File: src/rtl/led_sched_pkg.sv
// Shared types and constants for the LED pulse scheduler.
package led_sched_pkg;

  typedef enum logic [1:0] {
    IDLE = 2'd0,
    ON   = 2'd1,
    OFF  = 2'd2
  } state_t;

  localparam int DEF_ON_CYCLES  = 100_000_000;
  localparam int DEF_OFF_CYCLES = 50_000_000;

  function automatic int max(input int a, input int b);
    return (a > b) ? a : b;
  endfunction

endpackage

File: src/rtl/led_pulse_scheduler_rr_arbiter.sv
// Combinational round-robin arbiter; LED_SCHED_CH0_PRIO_EN gives channel 0 strict priority.
module rr_arbiter
  import led_sched_pkg::*;
#(
  parameter int N_CH  = 4,
  parameter int PTR_W = $clog2(N_CH)
) (
  input  logic [N_CH-1:0]  req,
  input  logic [PTR_W-1:0] rr_ptr,
  output logic             gnt_valid,
  output logic [PTR_W-1:0] gnt_id
);

  logic [N_CH-1:0]  rr_req;
  logic [PTR_W-1:0] idx;

  always_comb begin
    rr_req    = req;
    gnt_valid = 1'b0;
    gnt_id    = '0;
    idx       = '0;
`ifdef LED_SCHED_CH0_PRIO_EN
    if (req[0]) begin
      gnt_valid = 1'b1;
      gnt_id    = '0;
    end
    // channel 0 never takes part in the rotation
    rr_req[0] = 1'b0;
`endif
    for (int k = 0; k < N_CH; k++) begin
      idx = PTR_W'((int'(rr_ptr) + k) % N_CH);
      if (!gnt_valid && rr_req[idx]) begin
        gnt_valid = 1'b1;
        gnt_id    = idx;
      end
    end
  end

endmodule

File: src/rtl/led_pulse_scheduler.sv
// Replays queued per-channel pulses on one LED, round-robin, ON_CYCLES high then OFF_CYCLES low.
// Optional LED_SCHED_CH0_PRIO_EN: channel 0 strict priority, excluded from rr_ptr updates.
//   state | meaning
//   IDLE  | no replay, arbitrate pending counters
//   ON    | led high, timer counts ON_CYCLES
//   OFF   | led low gap, timer counts OFF_CYCLES
module led_pulse_scheduler
  import led_sched_pkg::*;
#(
  parameter int N_CH       = 4,
  parameter int CNT_W      = 8,
  parameter int ON_CYCLES  = DEF_ON_CYCLES,
  parameter int OFF_CYCLES = DEF_OFF_CYCLES
) (
  input  logic                    clk,
  input  logic                    rst,
  input  logic [N_CH-1:0]         pulse_in,
  output logic                    led,
  output logic                    busy,
  output logic [$clog2(N_CH)-1:0] grant_id,
  output logic                    pending_any,
  output logic [N_CH-1:0]         overflow
);

  localparam int ID_W    = $clog2(N_CH);
  localparam int TIMER_W = $clog2(max(ON_CYCLES, OFF_CYCLES) + 1);
  localparam logic [CNT_W-1:0]   CNT_MAX  = '1;
  localparam logic [TIMER_W-1:0] ON_LOAD  = TIMER_W'(ON_CYCLES - 1);
  localparam logic [TIMER_W-1:0] OFF_LOAD = TIMER_W'(OFF_CYCLES - 1);

  state_t             state;
  logic [TIMER_W-1:0] timer;
  logic [ID_W-1:0]    rr_ptr;
  logic [ID_W-1:0]    next_ptr;
  logic [N_CH-1:0]    req;
  logic               gnt_valid;
  logic [ID_W-1:0]    gnt_id;
  logic               grant_now;

  rr_arbiter #(.N_CH(N_CH), .PTR_W(ID_W)) u_arb (
    .req       (req),
    .rr_ptr    (rr_ptr),
    .gnt_valid (gnt_valid),
    .gnt_id    (gnt_id)
  );

  assign grant_now   = (state == IDLE) && gnt_valid;
  assign pending_any = |req;
  assign next_ptr    = (gnt_id == ID_W'(N_CH - 1)) ? '0 : gnt_id + 1'b1;

  for (genvar g = 0; g < N_CH; g++) begin : g_cnt
    logic [CNT_W-1:0] count;
    logic             ovf;
    logic             dec;

    assign dec         = grant_now && (gnt_id == ID_W'(g));
    assign req[g]      = (count != '0);
    assign overflow[g] = ovf;

    always_ff @(posedge clk) begin
      if (rst) begin
        count <= '0;
        ovf   <= 1'b0;
      end else if (pulse_in[g] && !dec) begin
        if (count == CNT_MAX) ovf <= 1'b1;
        else                  count <= count + 1'b1;
      end else if (dec && !pulse_in[g]) begin
        count <= count - 1'b1;
      end
    end
  end

  always_ff @(posedge clk) begin
    if (rst) begin
      state    <= IDLE;
      timer    <= '0;
      rr_ptr   <= '0;
      grant_id <= '0;
      led      <= 1'b0;
      busy     <= 1'b0;
    end else begin
      case (state)
        IDLE: if (gnt_valid) begin
          state    <= ON;
          led      <= 1'b1;
          busy     <= 1'b1;
          grant_id <= gnt_id;
          timer    <= ON_LOAD;
`ifdef LED_SCHED_CH0_PRIO_EN
          if (gnt_id != '0) rr_ptr <= next_ptr;
`else
          rr_ptr   <= next_ptr;
`endif
        end
        ON: if (timer == '0) begin
          state <= OFF;
          led   <= 1'b0;
          timer <= OFF_LOAD;
        end else begin
          timer <= timer - 1'b1;
        end
        OFF: if (timer == '0) begin
          state <= IDLE;
          busy  <= 1'b0;
        end else begin
          timer <= timer - 1'b1;
        end
        default: begin
          state <= IDLE;
          led   <= 1'b0;
          busy  <= 1'b0;
        end
      endcase
    end
  end

endmodule

File: config.mk
export PLATFORM = ihp-sg13g2
export DESIGN_NAME = led_pulse_scheduler
export DESIGN_NICKNAME = d
export VERILOG_FILES = /design/src/rtl/led_sched_pkg.sv /design/src/rtl/led_pulse_scheduler_rr_arbiter.sv /design/src/rtl/led_pulse_scheduler.sv
export SDC_FILE = /design/constraint.sdc
export NUM_CORES = 1
export LEC_CHECK = 0
export ABC_AREA = 1
export BUFFER_PORTS_ARGS = -buffer_cell sg13g2_buf_1
export CAP_MARGIN = 20
export CORE_ASPECT_RATIO = 0.75
export CORE_MARGIN = 22
export CORE_UTILIZATION = 30
export CTS_BUF_LIST = sg13g2_buf_2
export DETAILED_ROUTE_END_ITERATION = 7
export SKIP_LAST_GASP = 1
export SYNTH_ARGS = -nofsm -noshare
export SYNTH_HDL_FRONTEND = slang
export SYNTH_SLANG_ARGS = --single-unit
File: constraint.sdc
create_clock -name clk -period 2.3 [get_ports clk]
set_input_delay 0.115 -clock clk [delete_from_list [all_inputs] [get_ports clk]]
set_output_delay 0.115 -clock clk [all_outputs]
set_load 0.05 [all_outputs]
==> results of run 1 <==
## synth_stat cells, drive strengths merged
master  number  area, sq um
xnor2       42          610
a21o         1         12.7
nor2        89          671
nand3b       5         63.5
inv         70          386
nor2b       17          161
dfrbpq      71         3480
buf         36          308
a22oi        2         21.7
o21ai       47          426
nand2      147         1180
nor3        16          152
nand2b      14          127
tiehi        1         7.26
xor2         9          131
nand4       11          120
nor4         2         32.7
or2          2         18.1
nand3       44          399
a21oi       77          797
## registers in the layout, indices dropped and copies added (netlist names)
name and count:
led 1, state 2, g_cnt.ovf 4, timer 27, g_cnt.count 32, busy 1
grant_id 2, rr_ptr 2
## worst register-to-register path: stages, from the launching register on
cell	delay, ns
dfrbpq_2	0.20
nor2_2	0.07
nand2_2	0.06
nor2_2	0.07
nand2_2	0.06
nor2_2	0.08
nand3_1	0.12
nor2_2	0.09
nand2_2	0.06
nor2_2	0.08
nand2_2	0.07
nor2_2	0.07
nand2_2	0.06
nor2_2	0.07
nand2_2	0.07
nor4_2	0.11
nand3_1	0.13
nor3_2	0.12
buf_2	0.12
nand3b_1	0.13
buf_2	0.15
nand3_1	0.05
nand2_1	0.07
nand2_1	0.04
nor2_1	0.03
## through the flow
step                total power, mW  cell area, sq um  cells
floorplan                      3.42              9610    773
global placement               3.86             10200    854
detailed placement             3.88             10200    854
CTS                            4.41             10500    892
global route                   5.00             11200    929
finish                         4.66             11200    929
## kinds of logic after synthesis
logic type	after synthesis	share of synthesized area (%)
xor gates and xnor gates	51	8.13
other	1	0.0797
buffers and inverters	106	7.63
DFF	71	38.2
AOI/OAI and AO/OA	127	13.8
and+or+nand+nor	347	32.1
## final timing paths
kind                                      to  slack [ns]  depth (start not counted)
worst min-delay path            g_cnt[1].ovf        0.09                          5
worst max register to register     timer[11]        0.02                         24
worst max-delay path               timer[11]        0.02                         24
worst min register to register  g_cnt[0].ovf        0.29                          2
## power by group through the flow
stage                     clock network, mW  logic (mW)  registers (mW)
after CTS                             0.539        1.80            2.07
after global placement                    0        1.75            2.10
after global routing                  0.595        2.29            2.11
final                                 0.519        2.04            2.10
after detailed placement                  0        1.77            2.11
after floorplan                           0        1.27            2.14
## metal layers
layer / global-route usage, % / vias up / routed length [microns]
Metal1: - / 2676 / -
Metal2: 9.27 / 2043 / 8100
Metal3: 8.55 / 74 / 7950
Metal4: 0 / 0 / 353
Metal5: 0 / - / 0
## area by class of cell
type	count	area, sq um
timing repair buffer	160	1330
inverter	70	394
multi-input combinational	525	5180
fill	1951	18400
clock buffer	23	209
clock inverter	9	49.0
tie	71	515
sequential	71	3500
## repair_timing
item,CTS,global route
resized for setup,4,91
setup buffers,5,37
pin swaps,1,18
endpoints found under the hold margin,1,0
endpoints found under the setup margin,30,58
hold buffers,1,0
==> reports/metrics.cfg, run 1 <==
[status]
outcome=finished, violations left
violations=fanout limit

[timing]
min_period_over_period_pct=99.1
clock.fmax_mhz=439
grt_setup_unrepaired=true
setup_ws_ns=0.0208
holdWs_ns=0.0867
slew_violations=0
drv_fanout=1
fin_tns_setup_ns=0
min_period_ns=2.28
hold_viol=0
tightest_slew_ns=0.325
slew_headroom_pct=87.1
fin_skew_ns=0.0226
finalSetupViolations=0

[yosys]
ys_seq_area_share_pct=38.2
netlist_instances=703
synth_seq_cells=71
ys_types=30
yosysWarnings=1
avgSynthCellArea_sq_um=12.9
synth_area_sq_um=9100

[placement]
finalWeightedCongestion=0.470
port_buffers=14
dpl_worst_slack_ns=-0.0392
dp_hpwl_mm=12.2

[floorplanning]
taps=0
fp.dieH_microns=195
core_sq_um=29600
die_w_microns=245
core.rowCount=39
ioPinCount=15
dieArea_sq_um=47800
start_util_pct=30.8

[clocking]
cts_buffer_depth=2
cts-buffers-inserted=17
cts_tree=done
htreeDepth=4
cts.sinks=71
root_buffer=buf_2
clock_latency_ns=0.36
clk_pin_slew_ns=0.07

[global_route]
grt_pass1_vias=4840
grt_max_degree=17
grt_pass1_wl_mm=25.7
grt_overflow=0
grt_usage_pct=4.45
antenna_found_initial=0

[critical_path]
critPathLaunch=timer[0]
worstPathArrival_ns=2.53
cpMostUsedCell=nor2_2
worstReg2RegStart=timer[0]
cp-start-kind=flip-flop
crit_chain=nor2_2 > nand2_2 > nor2_2 > nand2_2 > nor2_2 > nand3_1 > nor2_2 > nand2_2 > nor2_2 > nand2_2 > nor2_2 > nand2_2 > nor2_2 > nand2_2 > nor4_2 > nand3_1 > nor3_2 > buf_2 > nand3b_1 > buf_2 > nand3_1 > nand2_1 > nand2_1 > nor2_1
crit_path_end_kind=flip-flop
critical_path.max_stage_delay_ns=0.20
required_ns=2.55
crit_fanout=6
crit_family=simple AND/OR/NAND/NOR gates
path_buf_inv=2
path_class=flip-flop to flip-flop
crit_path_top_delay_cell=dfrbpq_2

[cells_and_area]
fin_nets=922
syn_to_final_growth_pct=22.7
mostFrequentLayoutCells=buf_1 (136), nand2_1 (87), inv_1 (74)
drive_gt1_share_pct=19.8
fin_util_pct=37.8
layout_commonest_cell=buf_1
antenna_cells=0

[power_and_ir_drop]
internal_power_mw=3.05
p_sw_mw=1.60
clkPwrFrac_pct=11.1
peakVddDrop_mv=13.7
p_leak_nw=1190
seqPwrFrac_pct=45.0
p_sw_share_pct=34.5
power_density_nw_per_um2=417
combPwrFrac_pct=43.9

[flow_run]
maxCapViolations=0

[worst_hold_path]
hold_class=primary input to flip-flop
min_from=pulse_in[1]

[routing]
drtAntennaViolNets=0
vias_per_cell=5.16
drc_errors=0
routedWlPerCell_microns=17.7
dr_total_vias=4793
dr.pass1.iters=4
routed_wl_mm=16.4
detailedRoute.firstIterationViolations=163

Note: power is estimated with default switching activity, not from simulation.
==> inputs of run 2 (changes only) <==
- SYNTH_HIERARCHICAL: not set -> 1
==> reports/metrics.cfg, run 2 <==
[status]
outcome=finished, violations left  ; unchanged
violations=fanout limit  ; unchanged

[routing]
drc_errors=0  ; unchanged
routedWlPerCell_microns=18.0  ; was 17.7 microns
dr_total_vias=4607  ; was 4793
drtAntennaViolNets=0  ; unchanged
route.metal3.wl_mm=7.38  ; was 7.95 mm
detailedRoute.firstIterationViolations=150  ; was 163
wl_metal4_microns=229  ; was 353 microns
wirelength_metal2_mm=8.12  ; was 8.10 mm
dr.pass1.iters=4  ; unchanged
routed_wl_mm=15.8  ; was 16.4 mm
vias_per_cell=5.27  ; was 5.16

[timing]
fin_tns_setup_ns=0  ; unchanged
finalSetupViolations=0  ; unchanged
min_period_over_period_pct=99.5  ; was 99.1%
hold_viol=0  ; unchanged
slew_violations=0  ; unchanged
tightest_slew_ns=0.245  ; was 0.325 ns
min_period_ns=2.29  ; was 2.28 ns
drv_fanout=1  ; unchanged
clock.fmax_mhz=437  ; was 439 MHz
slew_headroom_pct=90.2  ; was 87.1%
fin_skew_ns=0.0116  ; was 0.0226 ns
grt_setup_unrepaired=true  ; unchanged

[clocking]
cts_buffer_depth=2  ; unchanged
ctsHoldBuffers=0  ; was 1
clock_latency_ns=0.33  ; was 0.36 ns
htreeDepth=4  ; unchanged
cts.sinks=71  ; unchanged
cts-buffers-inserted=17  ; unchanged
cts_tree=done  ; unchanged
root_buffer=buf_2  ; unchanged
clk_pin_slew_ns=0.06  ; was 0.07 ns

[yosys]
yosysMostFrequentCell=nand2_1  ; unchanged
yosys-top-cells-count=nand2_1 (114), dfrbpq_1 (71), a21oi_1 (68)  ; was nand2_1 (116), nor2_1 (82), dfrbpq_1 (71)
ys_types=31  ; was 30
post-synth-top-area-fraction_pct=39.6  ; was 38.2%
yosysWarnings=4  ; was 1
synth_area_sq_um=8780  ; was 9100 sq um
yosysTopAreaCell=dfrbpq_1  ; unchanged
netlist_instances=667  ; was 703
avgSynthCellArea_sq_um=13.2  ; was 12.9 sq um
synth_seq_cells=71  ; unchanged
synthFlopType=dfrbpq_1  ; unchanged
ys_seq_area_share_pct=39.6  ; was 38.2%
synth.area.top_cells=dfrbpq_1 (40%), nand2_1 (9.4%), a21oi_1 (7.0%), xnor2_1 (5.8%), o21ai_1 (5.5%)  ; was dfrbpq_1 (38%), nand2_1 (9.2%), xnor2_1 (6.7%), nor2_1 (6.5%), a21oi_1 (5.9%)

[global_route]
grt_usage_pct=4.50  ; was 4.45%
antenna_found_initial=0  ; unchanged
grt_pass1_vias=4655  ; was 4840
grt_max_degree=17  ; unchanged
grt_overflow=0  ; unchanged
grt_pass1_wl_mm=25.3  ; was 25.7 mm

[power_and_ir_drop]
clkPwrFrac_pct=8.0  ; was 11.1%
internal_power_mw=3.49  ; was 3.05 mW
seqPwrFrac_pct=39.3  ; was 45.0%
p_sw_share_pct=37.0  ; was 34.5%
p_leak_nw=1180  ; was 1190 nW
combPwrFrac_pct=52.7  ; was 43.9%
power_density_nw_per_um2=525  ; was 417 nW/um^2
p_sw_mw=2.05  ; was 1.60 mW
peakVddDrop_mv=8.52  ; was 13.7 mV

[critical_path]
cp-start-kind=flip-flop  ; unchanged
path_class=flip-flop to flip-flop  ; unchanged
crit_chain=nor4_1 > nand2_2 > nand2_2 > nand2_2 > nor2_2 > buf_1 > nand2_2 > nand2_2 > nand2_2 > a21oi_2 > inv_2 > nor2_2 > nand2_2 > nand2_2 > buf_8 > nor2_1 > inv_1 > nand2_2 > nor4_2 > nand2b_1 > o21ai_1 > xor2_1 > a21oi_1  ; was nor2_2 > nand2_2 > nor2_2 > nand2_2 > nor2_2 > nand3_1 > nor2_2 > nand2_2 > nor2_2 > nand2_2 > nor2_2 > nand2_2 > nor2_2 > nand2_2 > nor4_2 > nand3_1 > nor3_2 > buf_2 > nand3b_1 > buf_2 > nand3_1 > nand2_1 > nand2_1 > nor2_1
crit_fanout=4  ; was 6
cpMostUsedCell=nand2_2  ; was nor2_2
critical_path.max_stage_delay_ns=0.21  ; was 0.20 ns
crit_path_end_kind=flip-flop  ; unchanged
path_buf_inv=4  ; was 2
crit_family=simple AND/OR/NAND/NOR gates  ; unchanged
worstPathArrival_ns=2.50  ; was 2.53 ns
crit_path_top_delay_cell=nor4_1  ; was dfrbpq_2
required_ns=2.51  ; was 2.55 ns

[floorplanning]
ioPinCount=15  ; unchanged
dieArea_sq_um=46400  ; was 47800 sq um
fp.dieH_microns=192  ; was 195 microns
core_sq_um=29100  ; was 29600 sq um
die_w_microns=242  ; was 245 microns
taps=0  ; unchanged
core.rowCount=39  ; unchanged
start_util_pct=30.2  ; was 30.8%

[placement]
port_buffers=14  ; unchanged
finalWeightedCongestion=0.466  ; was 0.470
placed_area_sq_um=9890  ; was 10200 sq um
dp_hpwl_mm=12.0  ; was 12.2 mm

[cells_and_area]
layout_commonest_cell=buf_1  ; unchanged
antenna_cells=0  ; unchanged
mostFrequentLayoutCells=buf_1 (135), nand2_1 (88), tiehi (71)  ; was buf_1 (136), nand2_1 (87), inv_1 (74)
top_regs=g_cnt.count (32), timer (27), g_cnt.ovf (4)  ; unchanged
fill_cells=1986  ; was 1951
drive_gt1_share_pct=13.8  ; was 19.8%
largest_reg_flops=32  ; unchanged
syn_to_final_growth_pct=20.4  ; was 22.7%
design_area_sq_um=10600  ; was 11200 sq um
fin_nets=874  ; was 922
regMostFlops=g_cnt.count  ; unchanged

[worst_hold_path]
hold_class=primary input to flip-flop  ; unchanged

[flow_run]
maxCapViolations=0  ; unchanged

==> run 2: metrics by stage <==
step           hold WS (ns)  cells  power [mW]  util (%)  setup slack, ns
2_1_floorplan         0.260    737        4.01         -           0.0940
3_3_place_gp          0.273    833        4.66      34.0          -0.0464
3_5_place_dp          0.279    833        4.69      34.0          -0.0716
4_1_cts              0.0613    859        5.16      34.8           0.0143
5_1_grt              0.0350    875        5.96      36.3           -0.177
6_report             0.0793    875        5.54      36.3           0.0125
==> run 2: cell type report <==
| class | instances | area (sq um) | share of cell area (%) |
|---|---|---|---|
| multi-input combinational | 498 | 4840 | 45.8 |
| sequential | 71 | 3490 | 33.0 |
| timing repair buffer | 149 | 1160 | 11.0 |
| tie | 71 | 515 | 4.88 |
| inverter | 60 | 350 | 3.31 |
| clock buffer | 17 | 154 | 1.46 |
| clock inverter | 9 | 49.0 | 0.464 |
==> run 2: worst register-to-register path: stages, from the launching register on <==
cell and delay [ns]:
dfrbpq_1 0.20, nor4_1 0.21, nand2_2 0.12, nand2_2 0.06, nand2_2 0.06, nor2_2 0.11, buf_1 0.11, nand2_2 0.05
nand2_2 0.04, nand2_2 0.04, a21oi_2 0.12, inv_2 0.06, nor2_2 0.07, nand2_2 0.10, nand2_2 0.07, buf_8 0.08
nor2_1 0.03, inv_1 0.05, nand2_2 0.06, nor4_2 0.15, nand2b_1 0.11, o21ai_1 0.07, xor2_1 0.14, a21oi_1 0.08
==> run 2: cell families (layout without fill, tap and decap cells) <==
| group | after synthesis | count (layout) | synth area share, % |
|---|---|---|---|
| simple gates | 326 | 326 | 31.4 |
| compound gates | 125 | 125 | 13.1 |
| buf+inv | 97 | 235 | 8.04 |
| flops | 71 | 71 | 39.6 |
| xor+xnor | 47 | 47 | 7.77 |
| other cells | 1 | 71 | 0.0827 |
==> run 2: what timing repair did <==
action / 4_1_cts / 5_1_grt
resized for setup: 5 / 70
pin swaps: 0 / 28
endpoints found under the hold margin: 0 / 0
endpoints found under the setup margin: 9 / 35
setup buffers: 0 / 16
==> run 2: final timing paths <==
check / startpoint / to / slack, ns / depth (start not counted)
worst max-delay path: g_cnt[2].count[3] / g_cnt[1].count[6] / 0.01 / 23
worst min-delay path: rst / g_cnt[2].ovf / 0.08 / 2
worst max register to register: g_cnt[2].count[3] / g_cnt[1].count[6] / 0.01 / 23
worst min register to register: g_cnt[2].ovf / g_cnt[2].ovf / 0.29 / 2
==> run 2: power by group through the flow <==
stage / logic, mW / clock network (mW) / registers [mW]
detailed placement: 2.51 / 0 / 2.18
global route: 3.25 / 0.519 / 2.20
finish: 2.92 / 0.443 / 2.18
CTS: 2.54 / 0.467 / 2.16
global placement: 2.49 / 0 / 2.18
floorplan: 1.79 / 0 / 2.22
==> run 2: routing by layer <==
| layer | part of all wire, % | GRT usage, % |
|---|---|---|
| Metal5 | 0.13 | 0 |
| Metal4 | 1.5 | 0 |
| Metal3 | 47 | 8.21 |
| Metal2 | 52 | 9.95 |
